## src/rtl/sipo_stream_pkg.sv

```systemverilog
// Shared types and constants for the sipo_stream serial-to-parallel deserialiser.
// Optional parity support is enabled with the SIPO_STREAM_PARITY_EN macro.
package sipo_stream_pkg;

  typedef enum logic {
    S_DATA = 1'b0,
    S_PAR  = 1'b1
  } state_e;

  localparam DIR_MSB_FIRST = "msb_first";
  localparam DIR_LSB_FIRST = "lsb_first";

endpackage : sipo_stream_pkg

```

## src/rtl/sipo_stream.sv

```systemverilog
// Serial-in parallel-out deserialiser with a valid/ready word output and overflow pulse.
// Define SIPO_STREAM_PARITY_EN to append a parity bit to each frame and flag errors.
module sipo_stream
  import sipo_stream_pkg::*;
#(
  parameter int   DATA_WIDTH = 8,
  parameter       DIRECTION  = DIR_MSB_FIRST,
  parameter logic PARITY_ODD = 1'b0
) (
  input  logic                  clk_i,
  input  logic                  a_rst_n_i,
  input  logic                  en_i,
  input  logic                  data_i,
  input  logic                  sync_i,
  output logic [DATA_WIDTH-1:0] m_data_o,
  output logic                  m_valid_o,
  input  logic                  m_ready_i,
  output logic                  ovf_o,
  output logic                  par_err_o
);

  localparam int CW        = $clog2(DATA_WIDTH);
  localparam bit MSB_FIRST = (DIRECTION == DIR_MSB_FIRST);

  logic [DATA_WIDTH-1:0] shift_q, shift_d, shift_base, shift_in;
  logic [CW-1:0]         cnt_q, cnt_d, cnt_base;
  logic [DATA_WIDTH-1:0] m_data_q, m_data_d, word;
  logic                  m_valid_q, m_valid_d;
  logic                  ovf_q, ovf_d;
  logic                  par_err_q, par_err_d, par_calc;
  logic                  last_bit, complete;

`ifdef SIPO_STREAM_PARITY_EN
  state_e state_q, state_d, state_base;
`endif

  // sync_i restarts the frame first, so a bit accepted alongside it becomes bit 0.
  assign shift_base = sync_i ? '0 : shift_q;
  assign cnt_base   = sync_i ? '0 : cnt_q;
  assign shift_in   = MSB_FIRST ? {shift_base[DATA_WIDTH-2:0], data_i}
                                : {data_i, shift_base[DATA_WIDTH-1:1]};
  assign last_bit   = (cnt_base == CW'(DATA_WIDTH - 1));

  // NOTE: every always_comb output gets a default first so no path can infer a latch.
  always_comb begin
    shift_d  = shift_base;
    cnt_d    = cnt_base;
    complete = 1'b0;
    word     = shift_in;
    par_calc = 1'b0;
`ifdef SIPO_STREAM_PARITY_EN
    state_base = sync_i ? S_DATA : state_q;
    state_d    = state_base;
    if (en_i) begin
      case (state_base)
        S_DATA: begin
          shift_d = shift_in;
          if (last_bit) begin
            cnt_d   = '0;
            state_d = S_PAR;
          end else begin
            cnt_d = cnt_base + CW'(1);
          end
        end
        S_PAR: begin
          // The parity bit completes the word held in the shift register.
          complete = 1'b1;
          word     = shift_q;
          par_calc = ((^shift_q) ^ data_i) != PARITY_ODD;
          state_d  = S_DATA;
        end
        default: state_d = S_DATA;
      endcase
    end
`else
    if (en_i) begin
      shift_d  = shift_in;
      cnt_d    = last_bit ? '0 : cnt_base + CW'(1);
      complete = last_bit;
    end
`endif
  end

  always_comb begin
    m_data_d  = m_data_q;
    m_valid_d = m_valid_q & ~m_ready_i;
    par_err_d = par_err_q;
    ovf_d     = 1'b0;
    if (complete) begin
      if (!m_valid_q || m_ready_i) begin
        m_data_d  = word;
        m_valid_d = 1'b1;
        par_err_d = par_calc;
      end else begin
        ovf_d = 1'b1;
      end
    end
  end

  // NOTE: sequential state uses non-blocking assignments so all flops update together.
  always_ff @(posedge clk_i or negedge a_rst_n_i) begin
    if (!a_rst_n_i) begin
      shift_q   <= '0;
      cnt_q     <= '0;
      m_data_q  <= '0;
      m_valid_q <= 1'b0;
      ovf_q     <= 1'b0;
      par_err_q <= 1'b0;
`ifdef SIPO_STREAM_PARITY_EN
      state_q   <= S_DATA;
`endif
    end else begin
      shift_q   <= shift_d;
      cnt_q     <= cnt_d;
      m_data_q  <= m_data_d;
      m_valid_q <= m_valid_d;
      ovf_q     <= ovf_d;
      par_err_q <= par_err_d;
`ifdef SIPO_STREAM_PARITY_EN
      state_q   <= state_d;
`endif
    end
  end

  assign m_data_o  = m_data_q;
  assign m_valid_o = m_valid_q;
  assign ovf_o     = ovf_q;

`ifdef SIPO_STREAM_PARITY_EN
  assign par_err_o = par_err_q;
`else
  logic unused_par;
  assign unused_par = PARITY_ODD ^ par_err_q;
  assign par_err_o  = 1'b0;
`endif

endmodule : sipo_stream

```

## config.mk

```make
export PLATFORM = asap7
export DESIGN_NAME = sipo_stream
export DESIGN_NICKNAME = d
export VERILOG_FILES = /design/src/rtl/sipo_stream_pkg.sv /design/src/rtl/sipo_stream.sv
export SDC_FILE = /design/constraint.sdc
export NUM_CORES = 1
export LEC_CHECK = 0
export ABC_AREA = 1
export BUFFER_PORTS_ARGS = -buffer_cell BUFx2_ASAP7_75t_R
export CAP_MARGIN = 20
export CORE_MARGIN = 0.5
export CORE_UTILIZATION = 45
export CORNER = BC
export DETAILED_ROUTE_END_ITERATION = 16
export PLACE_DENSITY = 0.69
export SLEW_MARGIN = 20
export SYNTH_ARGS = -nofsm -noshare
export SYNTH_HDL_FRONTEND = slang
export SYNTH_SLANG_ARGS = --single-unit
```

## constraint.sdc

```tcl
# times in ps, capacitances in fF
create_clock -name clk_i -period 175 [get_ports clk_i]
set_clock_uncertainty 10 [all_clocks]
set_input_delay 17.5 -clock clk_i [delete_from_list [all_inputs] [get_ports clk_i]]
set_output_delay 17.5 -clock clk_i [all_outputs]
set_load 0.5 [all_outputs]
```

After elaboration in Yosys (flattened, before gate mapping):

Index checks and enable logic that the tools add are counted.

* add/subtract/negate cells: 1
* $mul: 0
* divide/modulo/power cells: 0
* magnitude comparators: 0
* eq/ne operators: 1
* shift-type cells: 0
* muxes and demuxes: 10
* bitwise operators: 2
* reductions and logical operators: 3

Operator list (number)
* $mux 7: 2
* $mux 3: 3
* $mux 1: 5
* $add 3x1->3 const B: 1
* $eq 3x3->1 const B: 1
* $reduce_and 2->1: 1
* $and 1x1->1: 1
* $logic_not 1->1: 1
* $logic_or 1x1->1: 1
* $not 1->1: 1

* bits in registers: 20
* latch bits: 0
* bits in writable memories: 0
* bits in read-only memories: 0
* input port bits: 6
* output and inout bits: 11
* logic and storage cells: 22
* memories: 0

Depth between registers and ports, before layout:

Gate-level depths: netlist of run 1.

* depth in word-level cells: 4
* mapped depth: 6
* depth with buffers taken out: 5

Worst setup path after synthesis of run 1:

Ideal clock, no wire load.

* path type: reg-to-reg
* from: register cnt_q[0]
* to: register m_data_q[0], in the netlist m_data_o[0]
* setup time: 15.0 ps
* data arrival time: 129.1 ps
* required time: 150.0 ps
* setup slack: 20.9 ps
* stages on the path, launching flop included: 6
* buffers on the path: 0
* clock period less this slack: 154.1 ps
* cells stage by stage: DFFASRHQNx1 -> NOR2x1 -> NAND3x2 -> NOR2x2 -> NAND3x1 -> NAND2x2

* cells in the longest elaborated chain, start to end: 4

Ends and longest elaborated chain
* from (decl): RTL line sipo_stream.sv:26 `logic [CW-1:0] cnt_q, cnt_d, cnt_base;`
* from (signal assigned): RTL line sipo_stream.sv:114 `cnt_q <= cnt_d;`
* $mux 3: RTL line sipo_stream.sv:39 `assign cnt_base = sync_i ? '0 : cnt_q;`
* $eq 3x3->1: RTL line sipo_stream.sv:42 `assign last_bit = (cnt_base == CW'(DATA_WIDTH - 1));`
* $mux 1: RTL line sipo_stream.sv:76 `if (en_i) begin`
* $reduce_and 2->1 (no source line)
* to (signal assigned): RTL line sipo_stream.sv:115 `m_data_q <= m_data_d;`
* to (decl): RTL line sipo_stream.sv:27 `logic [DATA_WIDTH-1:0] m_data_q, m_data_d, word;`

Every way passes these cells.
A chain may end at the register's enable or synchronous reset.

Final worst setup path of run 1:

* from: register cnt_q[0]
* to: register m_data_q[1], in the netlist m_data_o[1]

Same word-level chain as after synthesis.

==> metrics.log, run 1 <==
[metrics] run status: finished, final reports clean
[metrics] slew at the pin with the worst max-slew slack: 64.5 ps
[metrics] setup slack at placement: 13.9 ps
[metrics] number of buffers created by CTS: 3
[metrics] sequential area share after synthesis: 0.473
[metrics] Cells after Synth: 97
[metrics] number of antenna-violating nets in the routed design: 0
[metrics] main area contributors after synthesis: DFFASRHQNx1, NAND3x1, OAI21x1
[metrics] number of warnings reported in the yosys synthesis log: 1
[metrics] Die H: 6.97 µm
[metrics] HPWL after DPL: 166 µm
[metrics] largest vdd supply drop: 0.00665 V
[metrics] wire length after detailed routing: 214 µm
[metrics] arrival time reported for the critical path endpoint: 176 ps
[metrics] Tmin final: 164 ps
[metrics] number of sinks driven by the clock tree: 20
[metrics] Crit Path Max Fanout: 8
[metrics] maximum clock frequency: 6080 MHz
[metrics] start-to-end type of the worst setup path: reg2reg
[metrics] H-Tree Depth: 1
[metrics] layout cell share with drive strength beyond 1: 0.362
[metrics] total power draw: 254 µW
[metrics] maximum number of pins on one net before global-route repair: 21
[metrics] post-DR vias/cell: 4.96
[metrics] M3 demand-to-capacity share in global routing: 0.133
[metrics] largest family of logic cells by synthesized area: simple AND/OR/NAND/NOR gates
[metrics] DRC violations left: 0
[metrics] max_slew headroom: 0.798
[metrics] simple-gate area share of the yosys netlist: 0.322
[metrics] initial cell density of the core: 0.481
[metrics] clock tree from TritonCTS: built
[metrics] Synth top area share: 0.473
[metrics] Global Route M2 Usage: 0.136
[metrics] Std-Cell Rows: 21
[metrics] Iter 0 DRT Violations: 1
[metrics] RSZ-0062 raised after global routing: no
[metrics] GRT Resource Usage Total: 0.0633
[metrics] Worst Setup Start Kind: register
[metrics] highest-count cells in the layout ignoring fill and taps: BUFx2, DFFASRHQNx1, TIEHIx1
[metrics] total number of vias: 893
[metrics] Synth Cell Area: 16.0 µm²
[metrics] Antenna diodes: 0
[metrics] critical path capture point type: register
[metrics] total gr overflow: 0
[metrics] Setup violations, final: 0
[metrics] quantity of I/O buffers inserted on ports: 15
[metrics] reported max-cap violation count: 0
[metrics] area share of xor/xnor cells in the synthesized design: 0.0200
[metrics] post-synth top area cell: DFFASRHQNx1
[metrics] die area: 48.6 µm²
[metrics] number of nets in the final layout: 145
[metrics] core box area: 33.4 µm²
[metrics] mean routed wirelength per cell: 1.19 µm
[metrics] fraction of the cycle the final worst path needs: 0.940
[metrics] R2R depth: 5
[metrics] Final Max Slew Viols: 0
[metrics] source-to-sink clock delay at the later pin of the worst-skew pair: 34 ps
[metrics] arithmetic-cell share of the synthesized area counting full adders, half adders and majority gates: 0
[metrics] first drt pass iteration count: 2
[metrics] first-pass GRT wire length: 388 µm
[metrics] data required time at the worst endpoint: 187 ps
[metrics] Die Wd: 6.97 µm
[metrics] hold crit path type: in2async
[metrics] number of top-level pins: 17
[metrics] M4 usage: 0.0163
[metrics] power density of the placed cells: 13,000 nW/µm²
[metrics] final hold violation count: 0
[metrics] via count of the first global-routing pass: 909
[metrics] leakage: 8.97 nW
[metrics] clock tree root buffer cell: BUFx2
[metrics] area overhead of the layout relative to synthesis: 22.0%
[metrics] Distinct cells, synth: 23
[metrics] register clock-pin slew on the reported worst setup and hold paths: 25 ps
[metrics] largest buffer count on any clock path: 2
[metrics] most common library cell in the layout ignoring fill and taps: BUFx2
[metrics] Post-Route Setup TNS: 0 ps
[metrics] per-instance average area after synthesis: 0.165 µm²
[metrics] layer with the highest usage after global routing: M2
[metrics] area fraction in compound gates after synthesis: 0.103
[metrics] routability congestion estimate from global placement: 0.473
[metrics] min setup slack post-route: 10.6 ps
[metrics] register bit count reported by yosys: 20
## critical path, stage by stage, from the launching register on
cell	delay, ps
DFFASRHQNx1	55
NOR2x1	22
NAND3x2	13
NOR2x2	24
NAND3x1	16
NAND2x2	9
## final cells by class
cell class	count	area (µm²)
tie cells	21	0.919
multi-input cells	58	7.13
fillers	208	13.8
flip-flops and latches	20	7.58
inverters	14	0.758
repair buffers	21	1.56
well taps	42	1.22
clock buffers	4	0.394
## path summary, 6_finish.rpt
path	startpoint	to	slack (ps)
min in group clk_i	en_i	shift_q[6]	1
setup / recovery	cnt_q[0]	m_data_o[1]	11
hold reg to reg	m_data_o[4]	m_data_o[4]	36
hold / removal	a_rst_n_i	shift_q[5]	1
max in group asynchronous	a_rst_n_i	cnt_q[2]	139
setup reg to reg	cnt_q[0]	m_data_o[1]	11
## metrics by stage
| step | hold WS [ps] | instance area [µm²] | cells | util |
|---|---|---|---|---|
| 4_1_cts | 0.658 | 19.6 | 180 | 0.586 |
| 6_report | 0.994 | 19.6 | 180 | 0.586 |
| 2_1_floorplan | -9.40 | 16.9 | 116 | - |
| 5_1_grt | 1.69 | 19.6 | 180 | 0.586 |
| 3_5_place_dp | 16.9 | 18.9 | 172 | 0.566 |
| 3_3_place_gp | 17.0 | 18.9 | 172 | 0.566 |
## Yosys cell counts
cell type and number:
AND2x2 7, AO21x1 7, BUFx12f 1, BUFx2 1, BUFx6f 1, DFFASRHQNx1 20, INVx1 10, INVx2 1
INVx3 1, INVx4 1, INVx5 1, NAND2x1 4, NAND2x2 5, NAND3x1 8, NAND3x2 2, NOR2x1 10
NOR2x2 3, NOR3x2 1, OA21x2 1, OAI21x1 8, TIEHIx1 1, TIELOx1 1, XOR2x2 2
## layer usage
metal / part of all wire / vias to the layer above / wire (µm)
M1: - / 356 / -
M2: 0.39 / 497 / 83
M3: 0.53 / 28 / 114
M4: 0.042 / 12 / 9
M5: 0.028 / 0 / 6
M6: 0 / 0 / 0
M7: 0 / - / 0
## timing repair
item | in CTS | in global routing
endpoints found under the hold margin | 22 | 0
setup buffers | 0 | 0
hold buffers | 4 | 0
gates resized for setup | 0 | 0
## sequential cells by signal, summed over array words and instances, names as in the netlist
register and cells:
cnt_q 3, m_data_o 8, m_valid_o 1, ovf_o 1, shift_q 7
## cells by family (layout without fill, tap and decap cells)
group                  after synthesis  in the layout
AND/OR/NAND/NOR                     40             40
XOR/XNOR                             2              2
AO/OA/AOI/OAI                       16             16
buffers and inverters               17             39
flip-flops                          20             20
other                                2             21
## report_power, final
| group | internal, mW | switching (mW) | total [mW] |
|---|---|---|---|
| sequential | 0.107 | 0.00445 | 0.112 |
| combinational | 0.0144 | 0.0261 | 0.0405 |
| clock | 0.0490 | 0.0523 | 0.101 |
| total | 0.171 | 0.0828 | 0.254 |
Note: power is estimated with default switching activity, not from simulation.
==> run 2: changes to the inputs <==
--- a/config.mk
+++ b/config.mk
@@ -9,10 +9,10 @@
 export BUFFER_PORTS_ARGS = -buffer_cell BUFx2_ASAP7_75t_R
 export CAP_MARGIN = 20
 export CORE_MARGIN = 0.5
-export CORE_UTILIZATION = 45
+export CORE_UTILIZATION = 55
 export CORNER = BC
 export DETAILED_ROUTE_END_ITERATION = 16
-export PLACE_DENSITY = 0.69
+export PLACE_DENSITY = 0.81
 export SLEW_MARGIN = 20
 export SYNTH_ARGS = -nofsm -noshare
 export SYNTH_HDL_FRONTEND = slang
==> metrics.log, run 2 (same netlist as run 1, synthesis figures left out) <==
[metrics] clock tree root buffer cell: BUFx2
[metrics] maximum clock frequency: 6070 MHz (-0.17%)
[metrics] core box area: 27.4 µm² (-18%)
[metrics] DRC violations left: 0 (unchanged)
[metrics] source of the worst hold timing path: data_i
[metrics] area taken by multi-input logic gates: 7.13 µm² (unchanged)
[metrics] end point of the most critical hold path: m_data_o[0]
[metrics] Gates resized, CTS repair: 0 (unchanged)
[metrics] largest vdd supply drop: 0.00552 V (-17%)
[metrics] layout cell share with drive strength beyond 1: 0.371 (+0.00911)
[metrics] total number of vias: 901 (+0.90%)
[metrics] hold crit path type: in2reg
[metrics] Iter 0 DRT Violations: 16 (+15)
[metrics] HPWL after DPL: 167 µm (+0.18%)
[metrics] maximum number of pins on one net before global-route repair: 21 (unchanged)
[metrics] fraction of the cycle the final worst path needs: 0.941 (+0.00164)
[metrics] portion of total power attributed to sequential cells: 0.473 (+0.032)
[metrics] slew at the pin with the worst max-slew slack: 62.7 ps (-1.85 ps)
[metrics] number of nets in the final layout: 147 (+1.4%)
[metrics] reported max-cap violation count: 0 (unchanged)
[metrics] start-to-end type of the worst setup path: reg2reg
[metrics] Seq. cell area: 7.58 µm² (unchanged)
[metrics] R2R depth: 5 (unchanged)
[metrics] Worst Setup Start Kind: register
[metrics] mean routed wirelength per cell: 1.15 µm (-3.1%)
[metrics] M2 wire length: 76 µm (-8.4%)
[metrics] clock tree from TritonCTS: built
[metrics] post-DR vias/cell: 5.06 (+2.0%)
[metrics] max_slew headroom: 0.804 (+0.00578)
[metrics] non-filler instance count after layout: 178 (-1.1%)
[metrics] WL M3: 104 µm (-8.8%)
[metrics] Post-Route Utilization: 0.711 (+0.125)
[metrics] die area: 41.0 µm² (-16%)
[metrics] register clock-pin slew on the reported worst setup and hold paths: 27 ps (+2 ps)
[metrics] power share of the clock group: 0.351 (-0.048)
[metrics] most common library cell in the layout ignoring fill and taps: BUFx2
[metrics] number of top-level pins: 17 (unchanged)
[metrics] number of sinks driven by the clock tree: 20 (unchanged)
[metrics] launch instance of the worst register-to-register path: cnt_q[0]
[metrics] quantity of I/O buffers inserted on ports: 15 (unchanged)
[metrics] Tmin final: 165 ps (+0.287 ps)
[metrics] final hold violation count: 0 (unchanged)
[metrics] launch point of the worst path: cnt_q[0]
[metrics] Final Max Slew Viols: 0 (unchanged)
[metrics] end of the worst register-to-register path: m_data_o[0]
[metrics] RSZ-0062 raised after global routing: no
[metrics] Setup violations, final: 0 (unchanged)
[metrics] first-pass GRT wire length: 371 µm (-4.4%)
[metrics] largest buffer count on any clock path: 2 (unchanged)
[metrics] Fillers: 150 (-28%)
[metrics] total gr overflow: 0 (unchanged)
[metrics] leakage: 8.98 nW (about the same)
[metrics] GRT Resource Usage Total: 0.0690 (+0.00571)
[metrics] total power draw: 236 µW (-6.8%)
[metrics] Hold Path Depth: 4
[metrics] flip-flop count of the largest register, all copies and words added: 8 (unchanged)
[metrics] internal reg-to-reg setup slack: 10 ps (about the same)
[metrics] source-to-sink clock delay at the later pin of the worst-skew pair: 34 ps (about the same)
[metrics] cell total after placement: 169 (-1.7%)
[metrics] Die Wd: 6.40 µm (-8.2%)
[metrics] critical path capture point type: register
[metrics] run status: finished, final reports clean
[metrics] first drt pass iteration count: 2 (unchanged)
[metrics] power density of the placed cells: 12,100 nW/µm² (-6.5%)
[metrics] power share of the combinational group: 0.176 (+0.016)
[metrics] Crit Path Max Fanout: 8 (unchanged)
[metrics] data required time at the worst endpoint: 187 ps (about the same)
[metrics] highest-count cells in the layout ignoring fill and taps: BUFx2, DFFASRHQNx1, TIEHIx1
[metrics] area overhead of the layout relative to synthesis: 21.6%
[metrics] via count of the first global-routing pass: 859 (-5.5%)
[metrics] initial cell density of the core: 0.585 (+0.104)
[metrics] H-Tree Depth: 1 (unchanged)
[metrics] net load switching power: 87.1 µW (+5.1%)
[metrics] Int Pwr: 149 µW (-13%)
[metrics] Die H: 6.40 µm (-8.2%)
[metrics] routability congestion estimate from global placement: 0.476 (+0.78%)
[metrics] number of antenna-violating nets in the routed design: 0 (unchanged)
[metrics] M4 Routed Length: 21 µm (+130%)
[metrics] switching share of power: 0.368 (+0.0416)
[metrics] arrival time reported for the critical path endpoint: 177 ps (about the same)
[metrics] wire length after detailed routing: 205 µm (-4.2%)
[metrics] Antenna diodes: 0 (unchanged)
[metrics] tightest hold margin: 0.744 ps (-0.250 ps)
[metrics] Std-Cell Rows: 19 (-9.5%)
[metrics] Post-Route Setup TNS: 0 ps (unchanged)
[metrics] number of buffers created by CTS: 3 (unchanged)
run 2: worst max path at each step:
stage                       end  slack [ps]  cells after the start
global route        m_data_o[0]           3                      5
finish              m_data_o[0]          10                      5
global placement    m_data_o[1]          17                      5
floorplan           m_data_o[0]          21                      5
detailed placement  m_data_o[1]          14                      5
CTS                 m_data_o[1]          10                      5
run 2: repair_timing:
item                      4_1_cts  5_1_grt
hold endpoints to repair       23        4
hold buffers                    4        1
setup buffers                   0        0
run 2: power by group through the flow:
stage                     sequential, mW  clock (mW)  combinational, mW
final                              0.112      0.0829             0.0416
after global routing               0.112      0.0877             0.0438
after CTS                          0.112      0.0831             0.0412
after detailed placement           0.115           0             0.0392
after global placement             0.115           0             0.0387
after floorplan                    0.115           0             0.0326
run 2: routing by layer:
metal / GRT usage / vias to the layer above / part of all wire
M1: - / 361 / -
M5: 0.0158 / 0 / 0.015
M7: 0 / - / 0
M6: 0 / 0 / 0
M3: 0.139 / 42 / 0.51
M2: 0.157 / 488 / 0.37
M4: 0.0286 / 10 / 0.10
run 2: cell type report:
cell class | instances | area share
Multi-Input combinational cell | 58 | 0.365
Sequential cell | 20 | 0.389
Tie cell | 21 | 0.0471
Tap cell | 38 | 0.0568
Timing Repair Buffer | 23 | 0.0882
Clock buffer | 3 | 0.0112
Clock inverter | 1 | 0.00374
Inverter | 14 | 0.0389
run 2: metrics by stage:
stage	cell area [µm²]	setup slack, ps
6_report	19.5	10.3
5_1_grt	19.5	3.33
4_1_cts	19.4	10.1
3_5_place_dp	18.9	14.1
3_3_place_gp	18.9	16.9
2_1_floorplan	16.9	20.9
run 2: worst max-delay path, cell delays in order, from the launching register on:
cell and delay (ps):
DFFASRHQNx1 55, NOR2x1 22, NAND3x2 13, NOR2x2 24, NAND3x1 15, NAND2x2 9
